`src/rtl/freq_avg_sequencer_if.sv`:
```
// -----------------------------------------------------------------------------
// freq_avg_sequencer_if
//
// Register-file bus between the averaging sequencer and the sample reg_file.
// The write port is driven by the sequencer whenever a new measurement is
// accepted. The read port is combinational: data_r must reflect the entry at
// address_r in the same cycle.
//
// Signals:
//   we         sequencer -> reg_file   write enable
//   address_w  sequencer -> reg_file   write address (ring write pointer)
//   data_w     sequencer -> reg_file   write data (measurement value)
//   address_r  sequencer -> reg_file   read address
//   data_r     reg_file  -> sequencer  read data, same cycle as address_r
//
// Modports:
//   master  sequencer side
//   slave   reg_file side
// -----------------------------------------------------------------------------
interface freq_avg_sequencer_if #(
    parameter int ADDR_WIDTH = 2,
    parameter int DATA_WIDTH = 25
);
    logic                  we;
    logic [ADDR_WIDTH-1:0] address_w;
    logic [DATA_WIDTH-1:0] data_w;
    logic [ADDR_WIDTH-1:0] address_r;
    logic [DATA_WIDTH-1:0] data_r;

    modport master (
        output we,
        output address_w,
        output data_w,
        output address_r,
        input  data_r
    );

    modport slave (
        input  we,
        input  address_w,
        input  data_w,
        input  address_r,
        output data_r
    );
endinterface

```
`src/rtl/freq_avg_sequencer.sv`:
```
// -----------------------------------------------------------------------------
// freq_avg_sequencer
//
// Sequences the sample buffer and the averaging path of the frequency meter.
// Every completed period measurement is written into a ring of 2^ADDR_WIDTH
// reg_file entries. On each averaging tick the valid entries are read back,
// summed, and divided by the entry count with a bit-serial restoring divider.
// The result is published on avg with a one-cycle avg_valid pulse.
//
// Ports:
//   clk         system clock, all state on the rising edge
//   reset_n     asynchronous active-low reset
//   enable      run control; low forces IDLE and clears the buffer state
//   meas_done   one-cycle pulse, meas_value holds a new sample
//   meas_value  sample from the measurement unit
//   tick        one-cycle averaging-period pulse
//   rf          reg_file bus (master side): we/address_w/data_w/address_r/data_r
//   avg         last published average (registered)
//   avg_valid   one-cycle pulse while avg has just been updated
//   fill_count  number of valid buffer entries, 0..DEPTH
//   stale       no sample seen for TIMEOUT_TICKS consecutive ticks
//   busy        high while an average is in flight (ACCUM, DIVIDE, PUBLISH)
//
// Latency from the tick cycle T: avg_valid in T+1+n+W for n > 0 entries,
// T+1 for an empty buffer, where W = DATA_WIDTH+ADDR_WIDTH.
// -----------------------------------------------------------------------------
module freq_avg_sequencer #(
    parameter int ADDR_WIDTH    = 2,
    parameter int DATA_WIDTH    = 25,
    parameter int TIMEOUT_TICKS = 4
) (
    input  logic                  clk,
    input  logic                  reset_n,
    input  logic                  enable,
    input  logic                  meas_done,
    input  logic [DATA_WIDTH-1:0] meas_value,
    input  logic                  tick,
    freq_avg_sequencer_if.master  rf,
    output logic [DATA_WIDTH-1:0] avg,
    output logic                  avg_valid,
    output logic [ADDR_WIDTH:0]   fill_count,
    output logic                  stale,
    output logic                  busy
);

    localparam int DEPTH     = 1 << ADDR_WIDTH;
    localparam int ACC_W     = DATA_WIDTH + ADDR_WIDTH;   // also the divide length
    localparam int CNT_W     = $clog2(TIMEOUT_TICKS + 1);
    localparam int DIV_CNT_W = $clog2(ACC_W);
    localparam int REM_W     = ADDR_WIDTH + 1;

    typedef enum logic [2:0] {
        S_IDLE,
        S_WAIT,
        S_ACCUM,
        S_DIVIDE,
        S_PUBLISH
    } state_t;

    state_t                 state_q, state_d;

    // Buffer bookkeeping
    logic [ADDR_WIDTH-1:0]  wptr_q;
    logic [ADDR_WIDTH:0]    fill_q;
    logic [CNT_W-1:0]       stale_cnt_q;

    // Averaging datapath
    logic [ADDR_WIDTH:0]    n_q;          // entry count snapshot for this average
    logic [ACC_W-1:0]       acc_q;        // sum, then dividend/quotient shift register
    logic [REM_W-1:0]       rem_q;        // divider partial remainder, always < n_q
    logic [DIV_CNT_W-1:0]   div_cnt_q;
    logic [ADDR_WIDTH-1:0]  rd_addr_q;
    logic [DATA_WIDTH-1:0]  avg_q;

    logic                   write_en;
    logic                   stale_hit;
    logic [ADDR_WIDTH:0]    n_eff;
    logic                   last_read;
    logic [ACC_W-1:0]       acc_sum;
    logic [REM_W:0]         div_shifted;
    logic                   div_ge;
    logic [REM_W-1:0]       rem_nxt;
    logic [ACC_W-1:0]       quo_nxt;

    // -------------------------------------------------------------------------
    // Write path and stale detection
    // -------------------------------------------------------------------------
    assign write_en = meas_done & enable;

    // This tick completes the timeout run. A sample in the same cycle clears
    // the counter instead, so a hit never coincides with a write.
    assign stale_hit = enable & tick & ~meas_done &
                       (stale_cnt_q >= CNT_W'(TIMEOUT_TICKS - 1));

    // Entry count a tick in this cycle would average over: the pre-edge
    // fill level, or zero when this very tick declares the buffer stale.
    assign n_eff = stale_hit ? '0 : fill_q;

    always_ff @(posedge clk or negedge reset_n) begin
        if (!reset_n) begin
            wptr_q      <= '0;
            fill_q      <= '0;
            stale_cnt_q <= '0;
        end else if (!enable) begin
            wptr_q      <= '0;
            fill_q      <= '0;
            stale_cnt_q <= '0;
        end else begin
            if (write_en) begin
                wptr_q      <= wptr_q + ADDR_WIDTH'(1);
                stale_cnt_q <= '0;
                if (fill_q != (ADDR_WIDTH + 1)'(DEPTH)) begin
                    fill_q <= fill_q + (ADDR_WIDTH + 1)'(1);
                end
            end else if (tick) begin
                if (stale_cnt_q != CNT_W'(TIMEOUT_TICKS)) begin
                    stale_cnt_q <= stale_cnt_q + CNT_W'(1);
                end
                if (stale_hit) begin
                    wptr_q <= '0;
                    fill_q <= '0;
                end
            end
        end
    end

    // -------------------------------------------------------------------------
    // Accumulate and restoring-divide step logic
    // -------------------------------------------------------------------------
    assign acc_sum   = acc_q + ACC_W'(rf.data_r);
    assign last_read = (({1'b0, rd_addr_q} + (ADDR_WIDTH + 1)'(1)) == n_q);

    // One quotient bit per cycle: shift the next dividend bit into the
    // remainder, subtract n when it fits, and shift the outcome into acc_q.
    assign div_shifted = {rem_q, acc_q[ACC_W-1]};
    assign div_ge      = (div_shifted >= {1'b0, n_q});
    assign rem_nxt     = div_ge ? REM_W'(div_shifted - {1'b0, n_q})
                                : REM_W'(div_shifted);
    assign quo_nxt     = {acc_q[ACC_W-2:0], div_ge};

    // -------------------------------------------------------------------------
    // FSM
    // -------------------------------------------------------------------------
    always_ff @(posedge clk or negedge reset_n) begin
        if (!reset_n) begin
            state_q <= S_IDLE;
        end else begin
            state_q <= state_d;
        end
    end

    always_comb begin
        state_d = state_q;
        case (state_q)
            S_IDLE: begin
                if (enable) state_d = S_WAIT;
            end
            S_WAIT: begin
                if (tick) state_d = (n_eff == '0) ? S_PUBLISH : S_ACCUM;
            end
            S_ACCUM: begin
                if (last_read) state_d = S_DIVIDE;
            end
            S_DIVIDE: begin
                if (div_cnt_q == DIV_CNT_W'(ACC_W - 1)) state_d = S_PUBLISH;
            end
            S_PUBLISH: begin
                state_d = S_WAIT;
            end
            default: begin
                state_d = S_IDLE;
            end
        endcase
        // Run control overrides everything; an in-flight average is dropped.
        if (!enable) state_d = S_IDLE;
    end

    // -------------------------------------------------------------------------
    // Datapath registers, keyed on the transition being taken so that an
    // enable drop never loads avg.
    // -------------------------------------------------------------------------
    always_ff @(posedge clk or negedge reset_n) begin
        if (!reset_n) begin
            n_q       <= '0;
            acc_q     <= '0;
            rem_q     <= '0;
            div_cnt_q <= '0;
            rd_addr_q <= '0;
            avg_q     <= '0;
        end else begin
            case (state_q)
                S_WAIT: begin
                    if (state_d == S_ACCUM) begin
                        n_q       <= n_eff;
                        acc_q     <= '0;
                        rem_q     <= '0;
                        div_cnt_q <= '0;
                        rd_addr_q <= '0;
                    end else if (state_d == S_PUBLISH) begin
                        avg_q <= '0;
                    end
                end
                S_ACCUM: begin
                    acc_q     <= acc_sum;
                    rd_addr_q <= rd_addr_q + ADDR_WIDTH'(1);
                end
                S_DIVIDE: begin
                    acc_q     <= quo_nxt;
                    rem_q     <= rem_nxt;
                    div_cnt_q <= div_cnt_q + DIV_CNT_W'(1);
                    if (state_d == S_PUBLISH) begin
                        avg_q <= quo_nxt[DATA_WIDTH-1:0];
                    end
                end
                default: begin
                end
            endcase
        end
    end

    // -------------------------------------------------------------------------
    // Outputs
    // -------------------------------------------------------------------------
    assign rf.we        = write_en;
    assign rf.address_w = wptr_q;
    assign rf.data_w    = meas_value;
    assign rf.address_r = rd_addr_q;

    assign avg        = avg_q;
    assign avg_valid  = (state_q == S_PUBLISH);
    assign busy       = (state_q == S_ACCUM) || (state_q == S_DIVIDE) ||
                        (state_q == S_PUBLISH);
    assign fill_count = fill_q;
    assign stale      = (stale_cnt_q == CNT_W'(TIMEOUT_TICKS));

endmodule

```
`src/flat_wrapper.sv`:
```
// flat-port wrapper written by rule: the top's interface ports become plain ports
module freq_avg_sequencer_flat 
#(
    parameter int ADDR_WIDTH    = 2,
    parameter int DATA_WIDTH    = 25,
    parameter int TIMEOUT_TICKS = 4
)
  (clk, reset_n, enable, meas_done, meas_value, tick, avg, avg_valid, fill_count, stale, busy, rf_we, rf_address_w, rf_data_w, rf_address_r, rf_data_r);
  freq_avg_sequencer_if #(.ADDR_WIDTH(ADDR_WIDTH), .DATA_WIDTH(DATA_WIDTH)) rf_i ();
  input  logic clk;
  input  logic reset_n;
  input  logic enable;
  input  logic meas_done;
  input  logic [DATA_WIDTH-1:0] meas_value;
  input  logic tick;
  output logic [DATA_WIDTH-1:0] avg;
  output logic avg_valid;
  output logic [ADDR_WIDTH:0] fill_count;
  output logic stale;
  output logic busy;
  output wire logic [$bits(rf_i.we)-1:0] rf_we;
  output wire logic [$bits(rf_i.address_w)-1:0] rf_address_w;
  output wire logic [$bits(rf_i.data_w)-1:0] rf_data_w;
  output wire logic [$bits(rf_i.address_r)-1:0] rf_address_r;
  input wire logic [$bits(rf_i.data_r)-1:0] rf_data_r;
  assign rf_we = rf_i.we;
  assign rf_address_w = rf_i.address_w;
  assign rf_data_w = rf_i.data_w;
  assign rf_address_r = rf_i.address_r;
  assign rf_i.data_r = rf_data_r;
  freq_avg_sequencer #(.ADDR_WIDTH(ADDR_WIDTH), .DATA_WIDTH(DATA_WIDTH), .TIMEOUT_TICKS(TIMEOUT_TICKS)) u_core (.clk(clk), .reset_n(reset_n), .enable(enable), .meas_done(meas_done), .meas_value(meas_value), .tick(tick), .rf(rf_i), .avg(avg), .avg_valid(avg_valid), .fill_count(fill_count), .stale(stale), .busy(busy));
endmodule
```
`config.mk`:
```
export PLATFORM = ihp-sg13g2
export DESIGN_NAME = freq_avg_sequencer_flat
export DESIGN_NICKNAME = d
export VERILOG_FILES = /design/src/rtl/freq_avg_sequencer_if.sv /design/src/rtl/freq_avg_sequencer.sv /design/src/flat_wrapper.sv
export SDC_FILE = /design/constraint.sdc
export NUM_CORES = 1
export LEC_CHECK = 0
export BUFFER_PORTS_ARGS = -buffer_cell sg13g2_buf_4
export CAP_MARGIN = 20
export CORE_MARGIN = 20
export CORE_UTILIZATION = 52
export DETAILED_ROUTE_END_ITERATION = 10
export PLACE_DENSITY = 0.86
export SLEW_MARGIN = 20
export SYNTH_ARGS = -nofsm -noshare
export SYNTH_HDL_FRONTEND = slang
export SYNTH_SLANG_ARGS = --single-unit
```
`constraint.sdc`:
```
create_clock -name clk -period 1.5 [get_ports clk]
set_input_delay 0.075 -clock clk [delete_from_list [all_inputs] [get_ports clk]]
set_output_delay 0.075 -clock clk [all_outputs]
set_load 0.005 [all_outputs]
```
== Yosys cells after proc, flatten, opt, wreduce, memory -nomap -nowiden ==
Index checks and enable logic that the tools add are counted.
Storage, ports and cells
  output and inout bits: 61
  input port bits: 55
  bits in registers: 76
  word-level logic and storage cells: 92
Cells by class
  multiplexer cells: 32
  equality and inequality tests: 19
  magnitude comparators: 2
  reductions and logical operators: 16
  add/subtract/negate cells: 8
  bitwise gates (word level): 5
Operators with widths (count)
  27-bit one-hot mux with 3 select lines: 1
  25-bit 2-to-1 mux: 3
  25-bit one-hot mux with 2 select lines: 1
  3-bit 2-to-1 mux: 16
  27-bit by 25-bit adder with 27-bit output: 1
  27-bit 2-to-1 mux: 1
  2-bit AND reduction: 7
  3-bit one-hot mux with 4 select lines: 1
  2-bit 2-to-1 mux: 5
  5-bit one-hot mux with 2 select lines: 1
  3-bit by 2-bit equality test with 1-bit output, second input constant: 3
  3-bit equality test, second input constant: 3
  3-bit by 1-bit != test with 1-bit output, second input constant: 3
  3-bit by 1-bit adder with 3-bit output, second input constant: 2
  3-bit logical NOT: 2
  2-bit by 1-bit != test with 1-bit output, second input constant: 3
  3-bit != test, second input constant: 2
  3-bit one-hot mux with 2 select lines: 1
  5-bit by 1-bit adder with 5-bit output, second input constant: 1
  5-bit equality test, second input constant: 1
  5-bit 2-to-1 mux: 1
  2-bit by 1-bit adder with 2-bit output, second input constant: 2
  1-bit bitwise AND: 4
  4-bit by 3-bit greater-or-equal comparator with 1-bit output: 1
  other kinds (14): 16

== Longest topological paths before layout ==
  depth in word-level cells: 13
  depth in mapped cells: 12
  mapped depth without buffers: 10

== Worst setup path after synthesis ==
Ideal clock, no wire load.
  path kind: register to register
  start point: register u_core.acc_q[14]
  end point: register u_core.acc_q[25]
  clock period less this slack: 1702 ps
  required time: 1373 ps
  arrival time: 1575 ps
  library setup time: 127 ps
  cell stages (with the launch flop): 12
  path buffers: 1
  path slack: -202 ps
  cell sequence: dfrbpq_1 buf_16 xnor2_1 nor4_2 nand2_1 o21ai_1 nor3_1 o21ai_1 a22oi_1 or4_1 mux2_1 o21ai_1
On the way
  cells in the longest elaborated chain, start to end: 2
Ends and longest elaborated chain
  from (decl): line freq_avg_sequencer.sv:69  | logic [ACC_W-1:0] acc_q;
  from (signal assigned): line freq_avg_sequencer.sv:204  | acc_q <= acc_sum;
  from (signal assigned): line freq_avg_sequencer.sv:208  | acc_q <= quo_nxt;
  27-bit by 25-bit adder with 27-bit output: line freq_avg_sequencer.sv:130  | assign acc_sum = acc_q + ACC_W'(rf.data_r);
  27-bit one-hot mux with 3 select lines: line freq_avg_sequencer.sv:191  | case (state_q)
No other way between the ends.
A chain may end at the register's enable or synchronous reset.

== Worst setup path in the final report ==
  start point: register u_core.acc_q[6]
  end point: register u_core.acc_q[21]
The elaborated chain is that of the path after synthesis.

==> reports/results.tsv <==
stage	metric	value	unit
sta	drv_slew	0	
floorplan	dieArea	0.0312	mm2
run_status	violations	fanout limit, setup timing	
clock_tree	clk_latency	0.34	ns
routing	wl_per_cell	25.1	um
logic_synthesis	avgSynthCellArea	13.7	um2
pwr	p_total	8.11	mW
clock_tree	numCtsBuffers	17	
sta	rsz0062_at_grt	yes	
floorplan	core-area	0.0180	mm2
worst_setup_path	critPathMaxFanout	6	
global_routing	grt_use_total	9.80	%
sta	final.setup.worst_slack	-0.254	ns
logic_synthesis	synth_area	0.00973	mm2
logic_synthesis	synth_cells	708	
logic_synthesis	ys_seq_elements	76	
placed_design	port_buffers	65	
worst_setup_path	setup.worst_path.start_class	register	
cells_and_area	finalNetCount	966	
sta	fin_crit	1.75	ns
hold_path	hold_path.startpoint	rf_data_r[7]	
routing	wl	23200	um
cells_and_area	final_common_cell	buf_1	
hold_path	hold_path.class	in2reg	
routing	vias_per_cell	6.42	
cells_and_area	syn_to_final_growth	25.2	%
logic_synthesis	syn-num-nets	763	
pwr	intPower	5.68	mW
cells_and_area	fin_util	67.5	%
global_routing	grt_pass1_wl	35700	um
clock_tree	clockBufferDepth	2	
worst_setup_path	reg2reg_to	u_core.acc_q[21]$_DFFE_PN0P_	
pwr	pwr-share-clk	18.2	%
placed_design	dp_hpwl	17400	um
routing	ant_nets	0	
global_routing	grt_pass1_vias	5499	
floorplan	n_tap_cell	0	
hold_path	hold_path_end	u_core.acc_q[7]$_DFFE_PN0P_	
logic_synthesis	ys_seq_area_share	38.3	%
logic_synthesis	ys_types	36	
global_routing	overflow	0	
pwr	pwr-share-comb	36.1	%
floorplan	start_util	53.9	%
global_routing	antenna_found_initial	0	
clock_tree	cts.sinks	76	
sta	worst_pin_slew	0.418	ns
flow_run	cap_violations	0	
global_routing	grt_max_degree	17	
floorplan	die_y	177	um
cells_and_area	antenna_cells	0	
clock_tree	cts-root-buf	buf_4	
hold_path	hold_depth	4	
logic_synthesis	synth-main-ff-cell	dfrbpq_1	
routing	vias	5928	
cells_and_area	final_cell_mix	buf_1, nand2_1, o21ai_1, buf_4, dfrbpq_1	
run_status	outcome	finished with violations	
sta	setup_viol	25	
worst_setup_path	worstPathArrival	1.96	ns
pwr	power.density	666	mW/mm2
worst_setup_path	reg2reg_slack	-0.25	ns
floorplan	io_pins	116	
logic_synthesis	yosys_warnings	1	
pwr	peakVddDrop	0.00926	V
pwr	leakage	461	nW
pwr	swShare	30.0	%
floorplan	rows	35	
sta	final.setup_skew	0.00579	ns
worst_setup_path	critPathKind	reg2reg	
worst_setup_path	rr_worst_depth	11	
clock_tree	ctsHtreeMaxLevel	4	
sta	slew-limit-headroom	83.3	%
placed_design	gp_congestion	0.509	
sta	fin_crit_sh	117	%
sta	drv_fanout	1	
clock_tree	clk_pin_slew	0.04	ns
pwr	p_sw	2.43	mW
floorplan	die_w	177	um
sta	finalHoldViolations	0	
worst_setup_path	cp_data_required_time	1.71	ns
routing	dr.first_iter.drc_count	420	
worst_setup_path	r2r_start	u_core.acc_q[6]$_DFFE_PN0P_	
routing	first_pass_iters	4	
clock_tree	cts_tree	built	
cells_and_area	drive_gt1_share	16.8	%
pwr	seqPwrFrac	45.7	%
worst_setup_path	endpoint_kind	register	
sta	max_clock_freq	570	MHz
routing	drc	0	
==> kinds of logic after synthesis <==
family                    count (synthesis)  share of synthesized area [%]
AOI/OAI and AO/OA                       192                           19.9
DFF                                      76                           38.3
muxes                                     4                          0.746
and+or+nand+nor                         286                           25.3
buffers and inverters                   113                           10.3
xor gates and xnor gates                 37                           5.52
==> cell type report <==
class / instances / area [um2]
Timing Repair Buffer: 272 / 2640
Clock buffer: 28 / 472
Clock inverter: 4 / 21.8
Sequential cell: 76 / 3740
Multi-Input combinational cell: 519 / 5170
Fill cell: 837 / 5860
Inverter: 25 / 136
==> through the flow <==
| step | instances | setup WS [ns] | cell area [um2] | TNS, ns | hold slack, ns |
|---|---|---|---|---|---|
| 6_report | 924 | -0.254 | 12200 | -3.42 | 0.0502 |
| 5_1_grt | 924 | -0.341 | 12200 | -6.79 | 0.0393 |
| 4_1_cts | 918 | -0.174 | 12000 | -2.25 | 0.0316 |
| 3_5_place_dp | 857 | -0.258 | 11200 | -5.97 | 0.150 |
| 3_3_place_gp | 857 | -0.119 | 11200 | -1.52 | 0.150 |
| 2_1_floorplan | 708 | -0.133 | 9760 | -0.589 | 0.162 |
==> Yosys cell counts, types with 2 or more instances <==
cell | count | share of area, %
nand2_1 | 105 | 7.8
o21ai_1 | 95 | 8.9
dfrbpq_1 | 76 | 38
buf_1 | 63 | 4.7
nor2_1 | 49 | 3.7
a21oi_1 | 36 | 3.4
a22oi_1 | 28 | 3.1
inv_1 | 25 | 1.4
nand3_1 | 24 | 2.2
xnor2_1 | 23 | 3.4
a21o_1 | 22 | 2.9
nor3_1 | 18 | 1.7
or2_1 | 16 | 1.5
xor2_1 | 14 | 2.1
and2_1 | 12 | 1.1
buf_2 | 11 | 1.0
nand2b_1 | 10 | 0.93
nor2b_1 | 10 | 0.93
nand4_1 | 9 | 1.0
a221oi_1 | 8 | 1.2
buf_8 | 8 | 1.9
nand3b_1 | 8 | 1.0
and3_1 | 7 | 0.91
nor4_1 | 6 | 0.67
buf_4 | 4 | 0.60
mux2_1 | 4 | 0.75
a21oi_2 | 3 | 0.45
or3_1 | 3 | 0.39
or4_1 | 3 | 0.45
nor3_2 | 2 | 0.34
==> sequential cells by signal (all words and copies together), names as in the netlist, 3 cells and up <==
signal	flops
u_core.acc_q	27
u_core.fill_count	3
u_core.div_cnt_q	5
u_core.avg	25
u_core.stale_cnt_q	3
u_core.n_q	3
u_core.state_q	3
u_core.rem_q	3
==> worst max-delay path, cell delays in order (launching register included) <==
cell and delay [ns]:
dfrbpq_2 0.20, buf_1 0.08, or2_1 0.11, nand3_1 0.15, and3_1 0.15, a21oi_2 0.14, a221oi_1 0.15, nor4_2 0.20
a21oi_2 0.11, mux2_1 0.18, a21oi_2 0.06, a22oi_1 0.09
==> routing by layer <==
metal | vias up | part of all wire (%) | GRT usage [%] | wire length, um
Metal1 | 2879 | - | - | -
Metal5 | - | 0 | 0 | 0
Metal3 | 369 | 39 | 13.8 | 9050
Metal2 | 2680 | 53 | 26.3 | 12200
Metal4 | 0 | 8.3 | 0.760 | 1930
==> worst max path at each step <==
| stage | startpoint | end | slack, ns | cells after the start |
|---|---|---|---|---|
| final | u_core.acc_q[6]$_DFFE_PN0P_ | u_core.acc_q[21]$_DFFE_PN0P_ | -0.25 | 11 |
| after global routing | u_core.acc_q[6]$_DFFE_PN0P_ | u_core.acc_q[19]$_DFFE_PN0P_ | -0.34 | 11 |
| after CTS | u_core.acc_q[3]$_DFFE_PN0P_ | u_core.acc_q[21]$_DFFE_PN0P_ | -0.17 | 10 |
| after detailed placement | u_core.stale_cnt_q[1]$_DFFE_PN0P_ | u_core.rem_q[2]$_DFFE_PN0P_ | -0.26 | 11 |
| after global placement | u_core.acc_q[6]$_DFFE_PN0P_ | u_core.acc_q[25]$_DFFE_PN0P_ | -0.12 | 10 |
| after floorplan | u_core.acc_q[16]$_DFFE_PN0P_ | u_core.acc_q[25]$_DFFE_PN0P_ | -0.13 | 11 |
==> power groups by stage <==
stage	Clock, mW	Sequential [mW]	Combinational [mW]
2_1_floorplan	0	3.59	1.94
3_3_place_gp	0	3.66	2.44
3_5_place_dp	0	3.69	2.59
4_1_cts	1.51	3.68	2.76
5_1_grt	1.58	3.73	3.19
6_report	1.48	3.70	2.93
==> repair_timing <==
item                       in CTS  in global routing
pin swaps                      54                 46
gates resized for setup        31                 16
setup buffers                  26                 15
setup endpoints to repair      39                 40
hold buffers                    3                  0
hold endpoints to repair        7                  0
(Power assumes the default switching activity.)
